[src/rtl/rc4_pkg.sv]
// Shared types and constants for the RC4 key-scheduling controller.
// Imported by the controller and by neighbouring stages using the S memory.
package rc4_pkg;

    localparam int S_DEPTH = 256;
    localparam int DEF_KEY_BYTES = 3;

    typedef enum logic [3:0] {
        IDLE,
        INIT,
        RD_SI,
        WAIT_SI,
        LATCH_SI,
        CALC_J,
        RD_SJ,
        WAIT_SJ,
        LATCH_SJ,
        WR_I,
        WR_J,
        NEXT,
        DONE
    } ksa_state_t;

    function automatic int KEY_W(input int key_bytes);
        return 8 * key_bytes;
    endfunction

endpackage

[src/rtl/rc4_ksa_controller.sv]
// RC4 key initialisation on the shared 256x8 S memory: identity fill,
// then key schedule with swaps; raises done_task2a when S is ready.
module rc4_ksa_controller
    import rc4_pkg::*;
#(
    parameter int KEY_BYTES = DEF_KEY_BYTES,
    parameter int READ_WAIT = 1
) (
    input  logic                          clk,
    input  logic                          reset_n,
    input  logic                          start,
    input  logic [KEY_W(KEY_BYTES)-1:0]   secret_key,
    output logic [7:0]                    address_s,
    output logic [7:0]                    data_s,
    output logic                          wren_s,
    input  logic [7:0]                    q_s,
    output logic                          done_task2a
);

    localparam int KIW = (KEY_BYTES > 1) ? $clog2(KEY_BYTES) : 1;
    localparam logic [7:0] LAST = 8'(S_DEPTH - 1);
    localparam logic [7:0] WLAST = 8'(READ_WAIT - 1);
    localparam logic [KIW-1:0] KLAST = KIW'(KEY_BYTES - 1);

    ksa_state_t     state_q, state_d;
    logic [7:0]     i_q, i_d;
    logic [7:0]     j_q, j_d;
    logic [KIW-1:0] kidx_q, kidx_d;
    logic [7:0]     si_q, si_d;
    logic [7:0]     sj_q, sj_d;
    logic [7:0]     wcnt_q, wcnt_d;
    logic [7:0]     addr_q, addr_d;
    logic [7:0]     data_q, data_d;
    logic           wren_q, wren_d;
    logic           done_q, done_d;
    logic [7:0]     key_b;

    // Byte 0 of the key sits in the most significant byte lane.
    always_comb begin
        key_b = '0;
        for (int k = 0; k < KEY_BYTES; k++) begin
            if (kidx_q == KIW'(k))
                key_b = secret_key[8*(KEY_BYTES-k)-1 -: 8];
        end
    end

    always_comb begin
        state_d = state_q;
        i_d     = i_q;
        j_d     = j_q;
        kidx_d  = kidx_q;
        si_d    = si_q;
        sj_d    = sj_q;
        wcnt_d  = wcnt_q;
        unique case (state_q)
            IDLE, DONE: begin
                if (start) begin
                    state_d = INIT;
                    i_d     = '0;
                end
            end
            INIT: begin
                if (i_q == LAST) begin
                    state_d = RD_SI;
                    i_d     = '0;
                    j_d     = '0;
                    kidx_d  = '0;
                end else begin
                    i_d = i_q + 8'd1;
                end
            end
            RD_SI: begin
                wcnt_d  = '0;
                state_d = (READ_WAIT == 0) ? LATCH_SI : WAIT_SI;
            end
            WAIT_SI: begin
                wcnt_d = wcnt_q + 8'd1;
                if (wcnt_q == WLAST) state_d = LATCH_SI;
            end
            LATCH_SI: begin
                si_d    = q_s;
                state_d = CALC_J;
            end
            CALC_J: begin
                j_d     = j_q + si_q + key_b;
                state_d = RD_SJ;
            end
            RD_SJ: begin
                wcnt_d  = '0;
                state_d = (READ_WAIT == 0) ? LATCH_SJ : WAIT_SJ;
            end
            WAIT_SJ: begin
                wcnt_d = wcnt_q + 8'd1;
                if (wcnt_q == WLAST) state_d = LATCH_SJ;
            end
            LATCH_SJ: begin
                sj_d    = q_s;
                state_d = WR_I;
            end
            WR_I: state_d = WR_J;
            WR_J: state_d = NEXT;
            NEXT: begin
                if (i_q == LAST) begin
                    state_d = DONE;
                end else begin
                    i_d     = i_q + 8'd1;
                    kidx_d  = (kidx_q == KLAST) ? '0 : kidx_q + KIW'(1);
                    state_d = RD_SI;
                end
            end
            default: state_d = IDLE;
        endcase
    end

    // Outputs are decoded from the next state so the flops line up with it.
    always_comb begin
        addr_d = '0;
        data_d = '0;
        wren_d = 1'b0;
        done_d = 1'b0;
        case (state_d)
            INIT: begin
                addr_d = i_d;
                data_d = i_d;
                wren_d = 1'b1;
            end
            RD_SI, WAIT_SI, LATCH_SI: addr_d = i_d;
            RD_SJ, WAIT_SJ, LATCH_SJ: addr_d = j_d;
            WR_I: begin
                addr_d = i_d;
                data_d = sj_d;
                wren_d = 1'b1;
            end
            WR_J: begin
                addr_d = j_d;
                data_d = si_d;
                wren_d = 1'b1;
            end
            DONE:    done_d = 1'b1;
            default: ;
        endcase
    end

    always_ff @(posedge clk or negedge reset_n) begin
        if (!reset_n) begin
            state_q <= IDLE;
            i_q     <= '0;
            j_q     <= '0;
            kidx_q  <= '0;
            si_q    <= '0;
            sj_q    <= '0;
            wcnt_q  <= '0;
            addr_q  <= '0;
            data_q  <= '0;
            wren_q  <= 1'b0;
            done_q  <= 1'b0;
        end else begin
            state_q <= state_d;
            i_q     <= i_d;
            j_q     <= j_d;
            kidx_q  <= kidx_d;
            si_q    <= si_d;
            sj_q    <= sj_d;
            wcnt_q  <= wcnt_d;
            addr_q  <= addr_d;
            data_q  <= data_d;
            wren_q  <= wren_d;
            done_q  <= done_d;
        end
    end

    assign address_s   = addr_q;
    assign data_s      = data_q;
    assign wren_s      = wren_q;
    assign done_task2a = done_q;

endmodule

[config.mk]
export PLATFORM = ihp-sg13g2
export DESIGN_NAME = rc4_ksa_controller
export DESIGN_NICKNAME = d
export VERILOG_FILES = /design/src/rtl/rc4_pkg.sv /design/src/rtl/rc4_ksa_controller.sv
export SDC_FILE = /design/constraint.sdc
export NUM_CORES = 1
export LEC_CHECK = 0
export BUFFER_PORTS_ARGS = -buffer_cell sg13g2_buf_2
export CORE_ASPECT_RATIO = 0.9
export CORE_UTILIZATION = 60
export DETAILED_ROUTE_END_ITERATION = 7
export PLACE_DENSITY = 0.85
export REMOVE_ABC_BUFFERS = 1
export SLEW_MARGIN = 20
export SYNTH_ARGS = -nofsm -noshare
export SYNTH_HDL_FRONTEND = slang
export SYNTH_SLANG_ARGS = --single-unit
[constraint.sdc]
create_clock -name clk -period 5.05 [get_ports clk]
set_clock_uncertainty 0.05 [all_clocks]
set_input_delay 0.505 -clock clk [delete_from_list [all_inputs] [get_ports clk]]
set_output_delay 0.505 -clock clk [all_outputs]
set_load 0.02 [all_outputs]
==> metrics.md, run 1 <==
| Metric | Value |
|---|---|
| Status | `complete, no violations` |
| Ports | `53` |
| Cell family with most CP delay | `simple AND/OR/NAND/NOR gates` |
| Clk pin slew, worst setup/hold paths | `0.05 ns` |
| Diode count | `0` |
| Routed wire length per instance | `~24 µm` |
| Core region area | `roughly 0.012 mm²` |
| Setup WS post-layout | `approximately 2.4 ns` |
| Total negative setup slack | `0 ns` |
| Initial drt markers | `between 200 and 300` |
| Drt total wl | `around 12000 µm` |
| VDD IR max | `approximately 0.0018 V` |
| Hpwl dp | `between 10000 and 15000 µm` |
| DIE AREA | `~0.021 mm²` |
| Final min period | `around 2.6 ns` |
| DP Area | `0.007250 mm²` |
| Pins Over Slew Limit | `0` |
| Vias post-DR | `roughly 3400` |
| Mapped Avg Cell Area | `between 15 and 20 µm²` |
| Max_cap viols | `0` |
| Num CTS Buffers | `9` |
| Crit path required time | `between 5 and 6 ns` |
| Clock root buffer master | `buf_4` |
| Vias per inst | `about 6.7` |
| Tapcell count | `0` |
| RSZ-0062 raised after global routing | `no` |
| Most used flip-flop cell after synthesis | `dfrbpq_1` |
| Post-synth top area share | `38.30%` |
| PwrDens | `142.0 mW/mm²` |
| Register area share after synthesis | `38.30%` |
| Synthesis Warnings | `1` |
| Synth Cell Area | `0.007163 mm²` |
| Worst setup SP type | `flip-flop` |
| Worst Reg-to-Reg Cells | `12` |
| CTS tree | `built` |
| Gpl congestion | `0.5807` |
| Setup CP Type | `reg -> reg` |
| First-pass GRT wire length | `20430 µm` |
| Layout cell share with drive strength beyond 1 | `between 10 and 15%` |
| Pleak | `roughly 310 nW` |
| Synthesis-stage register bit count | `between 50 and 60` |
| Crit path capture type | `flip-flop` |
| Slew @ Worst Pin | `0.4852 ns` |
| Post-synthesis cell type count | `35` |
| Max-fanout violation count | `0` |
| Most frequent cell after synthesis | `dfrbpq_1` |
| Hold path depth | `1` |
| Stages on worst setup path | `12` |
| ANT nets after route | `0` |
| Crit-path slowest cell | `a221oi_1` |
| Fin crit share | `51.55%` |
| Delay of the slowest critical-path stage | `about 0.41 ns` |
| Gr usage total | `8.304%` |
| Post-cts repair resize count | `0` |
| Worst-skew pair later-pin latency | `0.24 ns` |
| Clock net sink count | `56` |
| Final hold viol count | `0` |
| DRC violations left | `0` |
| CP Buf/Inv Count | `2` |
| Hold_buf cts | `0` |
| Row Count | `27` |
| Syn Inst Count | `468` |
| Pin count of the biggest net entering global routing | `9` |
| Max FO, Critical Path | `8` |
| Fin area | `between 0.007 and 0.008 mm²` |
| Synth cell count leaders | `dfrbpq_1 (56), o21ai_1 (54), nand2_1 (39)` |
| Largest area contributor in the synthesized netlist | `dfrbpq_1` |
| Vias in the first global route | `~3300` |
| Non-Filler Instances | `slightly above 500` |
| Nets | `between 500 and 600` |
| Clock Tree Buf Depth | `2` |
| Top cells by area, synth | `dfrbpq_1 (38%), o21ai_1 (6.8%), mux2_1 (6.6%)` |
| Total congestion overflow | `0` |
| Number of port buffers | `52` |
| Worst-path cell chain | `buf_1 > buf_1 > mux2_2 > mux2_1 > and2_1 > o21ai_1 > nand2_1 > a221oi_1 > and3_1 > a221oi_1 > or4_1 > nand3_1` |
| Hold crit path type | `reg -> reg` |
| Fmax | `a little under 400 MHz` |
| Pre-antenna DRT Iters | `4` |
| Final setup fails | `0` |
| Area grow syn2layout | `3.040%` |
| CTS H-tree lvls | `3` |
| Starting Density | `about three fifths` |
| Worst path arrival time | `2.67 ns` |
| Initial antenna violation count | `0` |
| Relative slew slack | `between 80% and 90%` |
| Placed cell count | `502` |
| Vert. Die Dim | `between 100 and 150 µm` |
| Utilization after layout | `63.04%` |
| Horiz. Die Dim | `about 150 µm` |
| DP Worst Slack | `between 2 and 3 ns` |
| Number of post-CTS setup repair buffers | `0` |
==> power by group <==
part	internal [mW]	switching (mW)	total [mW]
Sequential	0.668	0.0222	0.690
Combinational	0.0947	0.110	0.205
Clock	0.0657	0.0873	0.153
Total	0.828	0.220	1.05
==> cell usage in the layout, fill, tap and decap left out <==
cell and n:
dfrbpq_1 56, o21ai_1 54, buf_2 52, nand2_1 39
buf_1 28, xnor2_1 27, mux2_1 26, nor2_1 24
inv_1 23, a22oi_1 21, a21oi_1 17, nand3_1 17
nand2b_1 15, a21o_1 14, nor2b_1 13, and2_1 12
nor3_1 10, xor2_1 10, buf_4 9, a221oi_1 8
nand4_1 8, mux2_2 6, and3_1 6, or2_1 6
nand2_2 2, or4_1 2, a21oi_2 1, nand3b_1 1
or3_2 1, and4_1 1, nor4_1 1, nor2_2 1
==> kinds of logic after synthesis <==
| logic type | share of synthesized area (%) |
|---|---|
| muxes | 8.258 |
| and+or+nand+nor | 19.51 |
| xor gates and xnor gates | 7.498 |
| DFF | 38.30 |
| buffers and inverters | 9.956 |
| AOI/OAI and AO/OA | 16.48 |
==> state kept, by name, summed over array words and instances (netlist names) <==
register,count
state_q,4
j_q,8
wcnt_q,8
done_task2a,1
data_s,8
si_q,8
i_q,8
address_s,8
wren_s,1
kidx_q,2
==> metrics by stage <==
| stage | total power [mW] | hold WS [ns] |
|---|---|---|
| CTS | 1.052 | 0.2706 |
| detailed placement | 0.9027 | 0.2598 |
| global route | 1.093 | 0.2817 |
| finish | 1.048 | 0.2725 |
| floorplan | 0.8290 | 0.2335 |
| global placement | 0.8956 | 0.2532 |
==> per-layer routing <==
layer	track usage, %	part of all wire [%]	up-vias	wire length, µm
Metal1	-	-	1730	-
Metal2	20.90	52	1567	6453
Metal3	13.03	45	107	5563
Metal4	0.02144	3.4	0	427
Metal5	0	0	-	0
==> cell type report <==
type | instances | area [µm²]
Fill cell | 608 | 4327
Multi-Input combinational cell | 343 | 3707
Inverter | 23 | 125.2
Sequential cell | 56 | 2743
Timing Repair Buffer | 80 | 675.0
Clock buffer | 9 | 130.6
==> worst paths after layout <==
check / from / end / slack [ns]
setup / recovery: kidx_q[1] / address_s[6] / 2.45
hold / removal: state_q[3] / state_q[2] / 0.27
setup reg to reg: kidx_q[1] / address_s[6] / 2.45
hold reg to reg: state_q[3] / state_q[2] / 0.27
max in group asynchronous: reset_n / wcnt_q[5] / 3.78
min in group asynchronous: reset_n / i_q[5] / 0.41
No activity file was read; power rests on OpenSTA's default activity.
==> run 2: changes to the inputs <==
--- a/config.mk
+++ b/config.mk
@@ -7,9 +7,9 @@
 export LEC_CHECK = 0
 export BUFFER_PORTS_ARGS = -buffer_cell sg13g2_buf_2
 export CORE_ASPECT_RATIO = 0.9
-export CORE_UTILIZATION = 60
+export CORE_UTILIZATION = 59
 export DETAILED_ROUTE_END_ITERATION = 7
-export PLACE_DENSITY = 0.85
+export PLACE_DENSITY = 0.83
 export REMOVE_ABC_BUFFERS = 1
 export SLEW_MARGIN = 20
 export SYNTH_ARGS = -nofsm -noshare
==> constraint.sdc (replaced) <==
create_clock -name clk -period 2.6 [get_ports clk]
set_clock_uncertainty 0.05 [all_clocks]
set_input_delay 0.26 -clock clk [delete_from_list [all_inputs] [get_ports clk]]
set_output_delay 0.26 -clock clk [all_outputs]
set_load 0.02 [all_outputs]
==> run 2 against run 1 <==
Critical path depth is the same. Fmax grew 6.2%. Wire length grew 1.6%. Sequential power grew 94%. Clock-buffer cell count is the same. Clock power grew 97%. Critical path type unchanged. Critical endpoint unchanged.
==> metrics.md, run 2 (synthesis results as in run 1) <==
| Metric | Value |
|---|---|
| Status | `complete, no violations (unchanged)` |
| Routed wire length per instance | `24.60 µm (was 24.35 µm)` |
| Tapcell count | `0 (unchanged)` |
| Clock root buffer master | `buf_4 (unchanged)` |
| DR WL Metal3 | `5647 µm (was 5563 µm)` |
| Gpl congestion | `0.5895 (was 0.5807)` |
| Pin count of the biggest net entering global routing | `9 (unchanged)` |
| Total congestion overflow | `0 (unchanged)` |
| Hold crit path type | `in -> async (was reg -> reg)` |
| Setup WS post-layout | `0.1494 ns (was 2.447 ns)` |
| Clk pin slew, worst setup/hold paths | `0.05 ns (about the same)` |
| Utilization after layout | `62.72% (was 63.04%)` |
| Most frequent cells in the layout | `dfrbpq_1 (56), o21ai_1 (54), buf_2 (53), nand2_1 (39), buf_1 (30) (was dfrbpq_1 (56), o21ai_1 (54), buf_2 (52), nand2_1 (39), buf_1 (28))` |
| Final hold viol count | `0 (unchanged)` |
| Reg2reg end | `address_s[6] (unchanged)` |
| Pleak | `309.2 nW (was 308.4 nW)` |
| Max_cap viols | `0 (unchanged)` |
| Reg2Reg Setup Slack | `0.15 ns (was 2.45 ns)` |
| Horiz. Die Dim | `151.1 µm (was 150.2 µm)` |
| Fin crit share | `94.25% (was 51.55%)` |
| VDD IR max | `0.004590 V (was 0.001794 V)` |
| # fillers | `634 (was 608)` |
| Nets | `551 (was 548)` |
| Placed cell count | `503 (was 502)` |
| Crit path capture type | `flip-flop (unchanged)` |
| Worst path arrival time | `2.51 ns (was 2.67 ns)` |
| Non-Filler Instances | `514 (was 511)` |
| DP Worst Slack | `0.1884 ns (was 2.505 ns)` |
| Worst setup SP type | `flip-flop (unchanged)` |
| Num CTS Buffers | `9 (unchanged)` |
| WL Metal4 | `583 µm (was 427 µm)` |
| Vias in the first global route | `3394 (was 3322)` |
| Hold Slack | `0.1776 ns (was 0.2725 ns)` |
| Crit path required time | `2.66 ns (was 5.12 ns)` |
| Wl on Metal2 | `6414 µm (was 6453 µm)` |
| Max-fanout violation count | `0 (unchanged)` |
| ANT nets after route | `0 (unchanged)` |
| Fmax | `408.1 MHz (was 384.1 MHz)` |
| Drt total wl | `12650 µm (was 12440 µm)` |
| Number of post-CTS setup repair buffers | `0 (unchanged)` |
| Hold_buf cts | `0 (unchanged)` |
| Post-cts repair resize count | `0 (unchanged)` |
| R2r startpoint | `kidx_q[1] (unchanged)` |
| Clock Tree Buf Depth | `2 (unchanged)` |
| CTS H-tree lvls | `3 (unchanged)` |
| Diode count | `0 (unchanged)` |
| Core region area | `0.01181 mm² (was 0.01171 mm²)` |
| DIE AREA | `0.02109 mm² (was 0.02082 mm²)` |
| Row Count | `27 (unchanged)` |
| DRC violations left | `0 (unchanged)` |
| Layout cell share with drive strength beyond 1 | `14.20% (was 14.09%)` |
| Initial drt markers | `328 (was 291)` |
| Vert. Die Dim | `139.5 µm (was 138.7 µm)` |
| Gr usage total | `8.265% (was 8.304%)` |
| Max FO, Critical Path | `8 (unchanged)` |
| Slew @ Worst Pin | `0.4270 ns (was 0.4852 ns)` |
| CTS tree | `built (unchanged)` |
| Fin area | `0.007405 mm² (was 0.007381 mm²)` |
| Clock net sink count | `56 (unchanged)` |
| Worst-skew pair later-pin latency | `0.23 ns (was 0.24 ns)` |
| Relative slew slack | `82.97% (was 80.65%)` |
| Ports | `53 (unchanged)` |
| Vias per inst | `6.615 (was 6.661)` |
| Pre-antenna DRT Iters | `4 (unchanged)` |
| Commonest non-fill, non-tap cell in the layout | `dfrbpq_1 (unchanged)` |
| Pins Over Slew Limit | `0 (unchanged)` |
| PwrDens | `275.7 mW/mm² (was 142.0 mW/mm²)` |
| Number of port buffers | `52 (unchanged)` |
| First-pass GRT wire length | `20700 µm (was 20430 µm)` |
| Area grow syn2layout | `3.369% (was 3.040%)` |
| Initial antenna violation count | `0 (unchanged)` |
| DP Area | `0.007258 mm² (was 0.007250 mm²)` |
| Setup CP Type | `reg -> reg (unchanged)` |
| Final min period | `2.451 ns (was 2.603 ns)` |
| Worst Reg-to-Reg Cells | `12 (unchanged)` |
| Starting Density | `60.67% (was 61.18%)` |
| Hpwl dp | `10250 µm (was 10030 µm)` |
| Final setup fails | `0 (unchanged)` |
| Vias post-DR | `3400 (was 3404)` |
## run 2: cell count changes in the layout (fill, tap and decap cells not counted)
cell	before	now
buf_1	28	30
buf_2	52	53
## run 2: how the worst max path moves through the flow
| stage | startpoint | endpoint | slack [ns] | depth (start not counted) |
|---|---|---|---|---|
| floorplan | kidx_q[1] | address_s[6] | 0.49 | 10 |
| global placement | kidx_q[1] | address_s[6] | 0.35 | 12 |
| detailed placement | kidx_q[1] | address_s[6] | 0.19 | 12 |
| CTS | kidx_q[1] | address_s[6] | 0.16 | 12 |
| global route | kidx_q[1] | address_s[6] | -0.03 | 12 |
| finish | kidx_q[1] | address_s[6] | 0.15 | 12 |
## run 2: cell type report
class                   instances  area [µm²]  area share [%]
multi-input cells             343        3707           50.06
inverters                      23       125.2           1.691
flip-flops and latches         56        2743           37.05
repair buffers                 83       698.5           9.434
clock buffers                   9       130.6           1.764
## run 2: stage by stage
| step | power, mW | TNS [ns] |
|---|---|---|
| after floorplan | 1.610 | 0 |
| after global placement | 1.738 | 0 |
| after detailed placement | 1.753 | 0 |
| after CTS | 2.046 | 0 |
| after global routing | 2.122 | -0.04906 |
| final | 2.041 | 0 |
## run 2: report_power, final
group	switching (mW)	total (mW)	internal, mW
logic	0.214	0.399	0.185
clock network	0.173	0.301	0.128
registers	0.0443	1.34	1.30
## run 2: critical path, stage by stage, from the launching register on
cell and delay, ns:
dfrbpq_1 0.30, buf_1 0.20, buf_1 0.15, nor2b_1 0.05
mux2_1 0.19, and2_1 0.16, o21ai_1 0.16, nand4_1 0.13
a22oi_1 0.27, nor2_1 0.18, a221oi_1 0.25, or4_1 0.17
nand3_1 0.06
## run 2: routing by layer
metal / global-route usage [%] / vias up / part of all wire [%]
Metal4: 0 / 0 / 4.6
Metal5: 0 / - / 0
Metal3: 13.07 / 127 / 45
Metal1: - / 1734 / -
Metal2: 20.70 / 1539 / 51
==> run 3: changes to the inputs <==
--- a/config.mk
+++ b/config.mk
@@ -10,7 +10,6 @@
 export CORE_UTILIZATION = 59
 export DETAILED_ROUTE_END_ITERATION = 7
 export PLACE_DENSITY = 0.83
-export REMOVE_ABC_BUFFERS = 1
 export SLEW_MARGIN = 20
 export SYNTH_ARGS = -nofsm -noshare
 export SYNTH_HDL_FRONTEND = slang
==> run 3 against run 2 <==
Die area is the same. Total power is essentially flat. Cell count shrank 0.19%. Critical path type unchanged. Wire length grew 0.56%. Via count grew 0.29%. Critical path depth shrank 1. Combinational power is essentially flat. First-iteration DRC count shrank 32%. Sequential cell count is the same. Utilization shrank 0.077 points.
==> metrics.md, run 3 (synthesis results as in run 1) <==
| Metric | Value |
|---|---|
| Clock Tree Buf Depth | `2 (unchanged)` |
| Ports | `53 (unchanged)` |
| Final setup fails | `0 (unchanged)` |
| Max FO, Critical Path | `8 (unchanged)` |
| Clk pin slew, worst setup/hold paths | `0.05 ns (about the same)` |
| Number of port buffers | `52 (unchanged)` |
| First-pass GRT wire length | `20660 µm (was 20700 µm)` |
| DR WL Metal3 | `5817 µm (was 5647 µm)` |
| Wl on Metal2 | `6275 µm (was 6414 µm)` |
| Core region area | `0.01181 mm² (unchanged)` |
| Nets | `550 (was 551)` |
| DP Area | `0.007265 mm² (was 0.007258 mm²)` |
| Most frequent cells in the layout | `dfrbpq_1 (56), o21ai_1 (54), buf_2 (52), nand2_1 (39), buf_1 (30) (was dfrbpq_1 (56), o21ai_1 (54), buf_2 (53), nand2_1 (39), buf_1 (30))` |
| Mapped Nets | `503` |
| Hpwl dp | `10060 µm (was 10250 µm)` |
| Layout cell share with drive strength beyond 1 | `14.04% (was 14.20%)` |
| Pre-antenna DRT Iters | `4 (unchanged)` |
| Starting Density | `60.67% (unchanged)` |
| Post-cts repair resize count | `0 (unchanged)` |
| Fmax | `428.1 MHz (was 408.1 MHz)` |
| Vias post-DR | `3410 (was 3400)` |
| Final Power | `2.040 mW (was 2.041 mW)` |
| CTS tree | `built (unchanged)` |
| Number of post-CTS setup repair buffers | `0 (unchanged)` |
| CTS H-tree lvls | `3 (unchanged)` |
| Worst setup SP type | `flip-flop (unchanged)` |
| Hold crit path type | `in -> reg (was in -> async)` |
| Pleak | `319.7 nW (was 309.2 nW)` |
| Diode count | `0 (unchanged)` |
| Status | `complete, no violations (unchanged)` |
| Sequential power share | `65.7% (about the same)` |
| Crit path required time | `2.66 ns (about the same)` |
| Max_cap viols | `0 (unchanged)` |
| Fin area | `0.007395 mm² (was 0.007405 mm²)` |
| Clock Power Share | `14.7% (about the same)` |
| Total negative setup slack | `0 ns (unchanged)` |
| Max-fanout violation count | `0 (unchanged)` |
| Final hold viol count | `0 (unchanged)` |
| Worst path arrival time | `2.40 ns (was 2.51 ns)` |
| Num CTS Buffers | `9 (unchanged)` |
| Fin crit share | `89.84% (was 94.25%)` |
| Combinational power share | `19.5% (about the same)` |
| ANT nets after route | `0 (unchanged)` |
| VDD IR max | `0.004791 V (was 0.004590 V)` |
| Total congestion overflow | `0 (unchanged)` |
| Vias in the first global route | `3315 (was 3394)` |
| Vert. Die Dim | `139.5 µm (unchanged)` |
| DRC violations left | `0 (unchanged)` |
| Final min period | `2.336 ns (was 2.451 ns)` |
| Commonest non-fill, non-tap cell in the layout | `dfrbpq_1 (unchanged)` |
| Hold_buf cts | `0 (unchanged)` |
| Slew @ Worst Pin | `0.4437 ns (was 0.4270 ns)` |
| PwrDens | `275.8 mW/mm² (was 275.7 mW/mm²)` |
| Clock net sink count | `56 (unchanged)` |
| NetSw | `0.4303 mW (was 0.4307 mW)` |
| Crit path capture type | `flip-flop (unchanged)` |
| Clock root buffer master | `buf_4 (unchanged)` |
| Utilization after layout | `62.64% (was 62.72%)` |
| Row Count | `27 (unchanged)` |
| # fillers | `585 (was 634)` |
| Int Power | `1.609 mW (was 1.610 mW)` |
| Gr usage total | `8.388% (was 8.265%)` |
| Relative slew slack | `82.30% (was 82.97%)` |
| Gpl congestion | `0.5635 (was 0.5895)` |
| Initial drt markers | `224 (was 328)` |
| Non-Filler Instances | `513 (was 514)` |
| Pins Over Slew Limit | `0 (unchanged)` |
| Placed cell count | `504 (was 503)` |
| DIE AREA | `0.02109 mm² (unchanged)` |
| Pin count of the biggest net entering global routing | `9 (unchanged)` |
| Worst-skew pair later-pin latency | `0.23 ns (about the same)` |
| Vias per inst | `6.647 (was 6.615)` |
| Area grow syn2layout | `3.242% (was 3.369%)` |
| Drt total wl | `12720 µm (was 12650 µm)` |
| Horiz. Die Dim | `151.1 µm (unchanged)` |
| Initial antenna violation count | `0 (unchanged)` |
| RSZ-0062 raised after global routing | `no` |
| WL Metal4 | `595 µm (was 583 µm)` |
| Routed wire length per instance | `24.79 µm (was 24.60 µm)` |
| Tapcell count | `0 (unchanged)` |
| Sw Ratio | `21.09% (was 21.10%)` |
| Setup CP Type | `reg -> reg (unchanged)` |
run 3: area by class of cell:
class	instances	area [µm²]	share of cell area, %
inverters	23	125.2	1.693
multi-input cells	343	3707	50.12
flip-flops and latches	56	2743	37.10
repair buffers	82	689.5	9.323
clock buffers	9	130.6	1.766
run 3: stage by stage:
step / setup slack, ns / hold WS (ns)
after floorplan: 0.7196 / 0.2334
after global placement: 0.4187 / 0.2313
after detailed placement: 0.3203 / 0.2321
after CTS: 0.2903 / 0.1610
after global routing: 0.05756 / 0.1450
final: 0.2641 / 0.1738
run 3: worst max-delay path, stage by stage (launching register included):
cell	delay [ns]
dfrbpq_1	0.21
buf_1	0.18
mux2_2	0.22
mux2_1	0.19
and2_1	0.16
o21ai_1	0.13
nand2_1	0.10
a221oi_1	0.41
a21o_1	0.21
and4_1	0.15
nand4_1	0.12
nand3_1	0.07
run 3: path summary, 6_finish.rpt:
kind	from	endpoint	slack, ns	cells after the start
setup / recovery	kidx_q[1]	j_q[6]	0.26	11
hold / removal	q_s[1]	data_s[1]	0.17	3
setup reg to reg	kidx_q[1]	j_q[6]	0.26	11
hold reg to reg	state_q[2]	data_s[1]	0.25	1
max in group asynchronous	reset_n	si_q[0]	1.56	4
min in group asynchronous	reset_n	kidx_q[0]	0.23	1
run 3: routing by layer:
layer	part of all wire, %	vias up	GRT usage [%]
Metal5	0.21	-	0
Metal4	4.7	3	0.06383
Metal3	46	110	13.63
Metal2	49	1561	20.49
Metal1	-	1736	-
run 3: power by group through the flow:
stage / logic [mW] / clock network [mW] / registers [mW]
floorplan: 0.264 / 0 / 1.38
global placement: 0.389 / 0 / 1.35
detailed placement: 0.399 / 0 / 1.36
CTS: 0.400 / 0.309 / 1.34
global route: 0.439 / 0.342 / 1.35
finish: 0.399 / 0.301 / 1.34
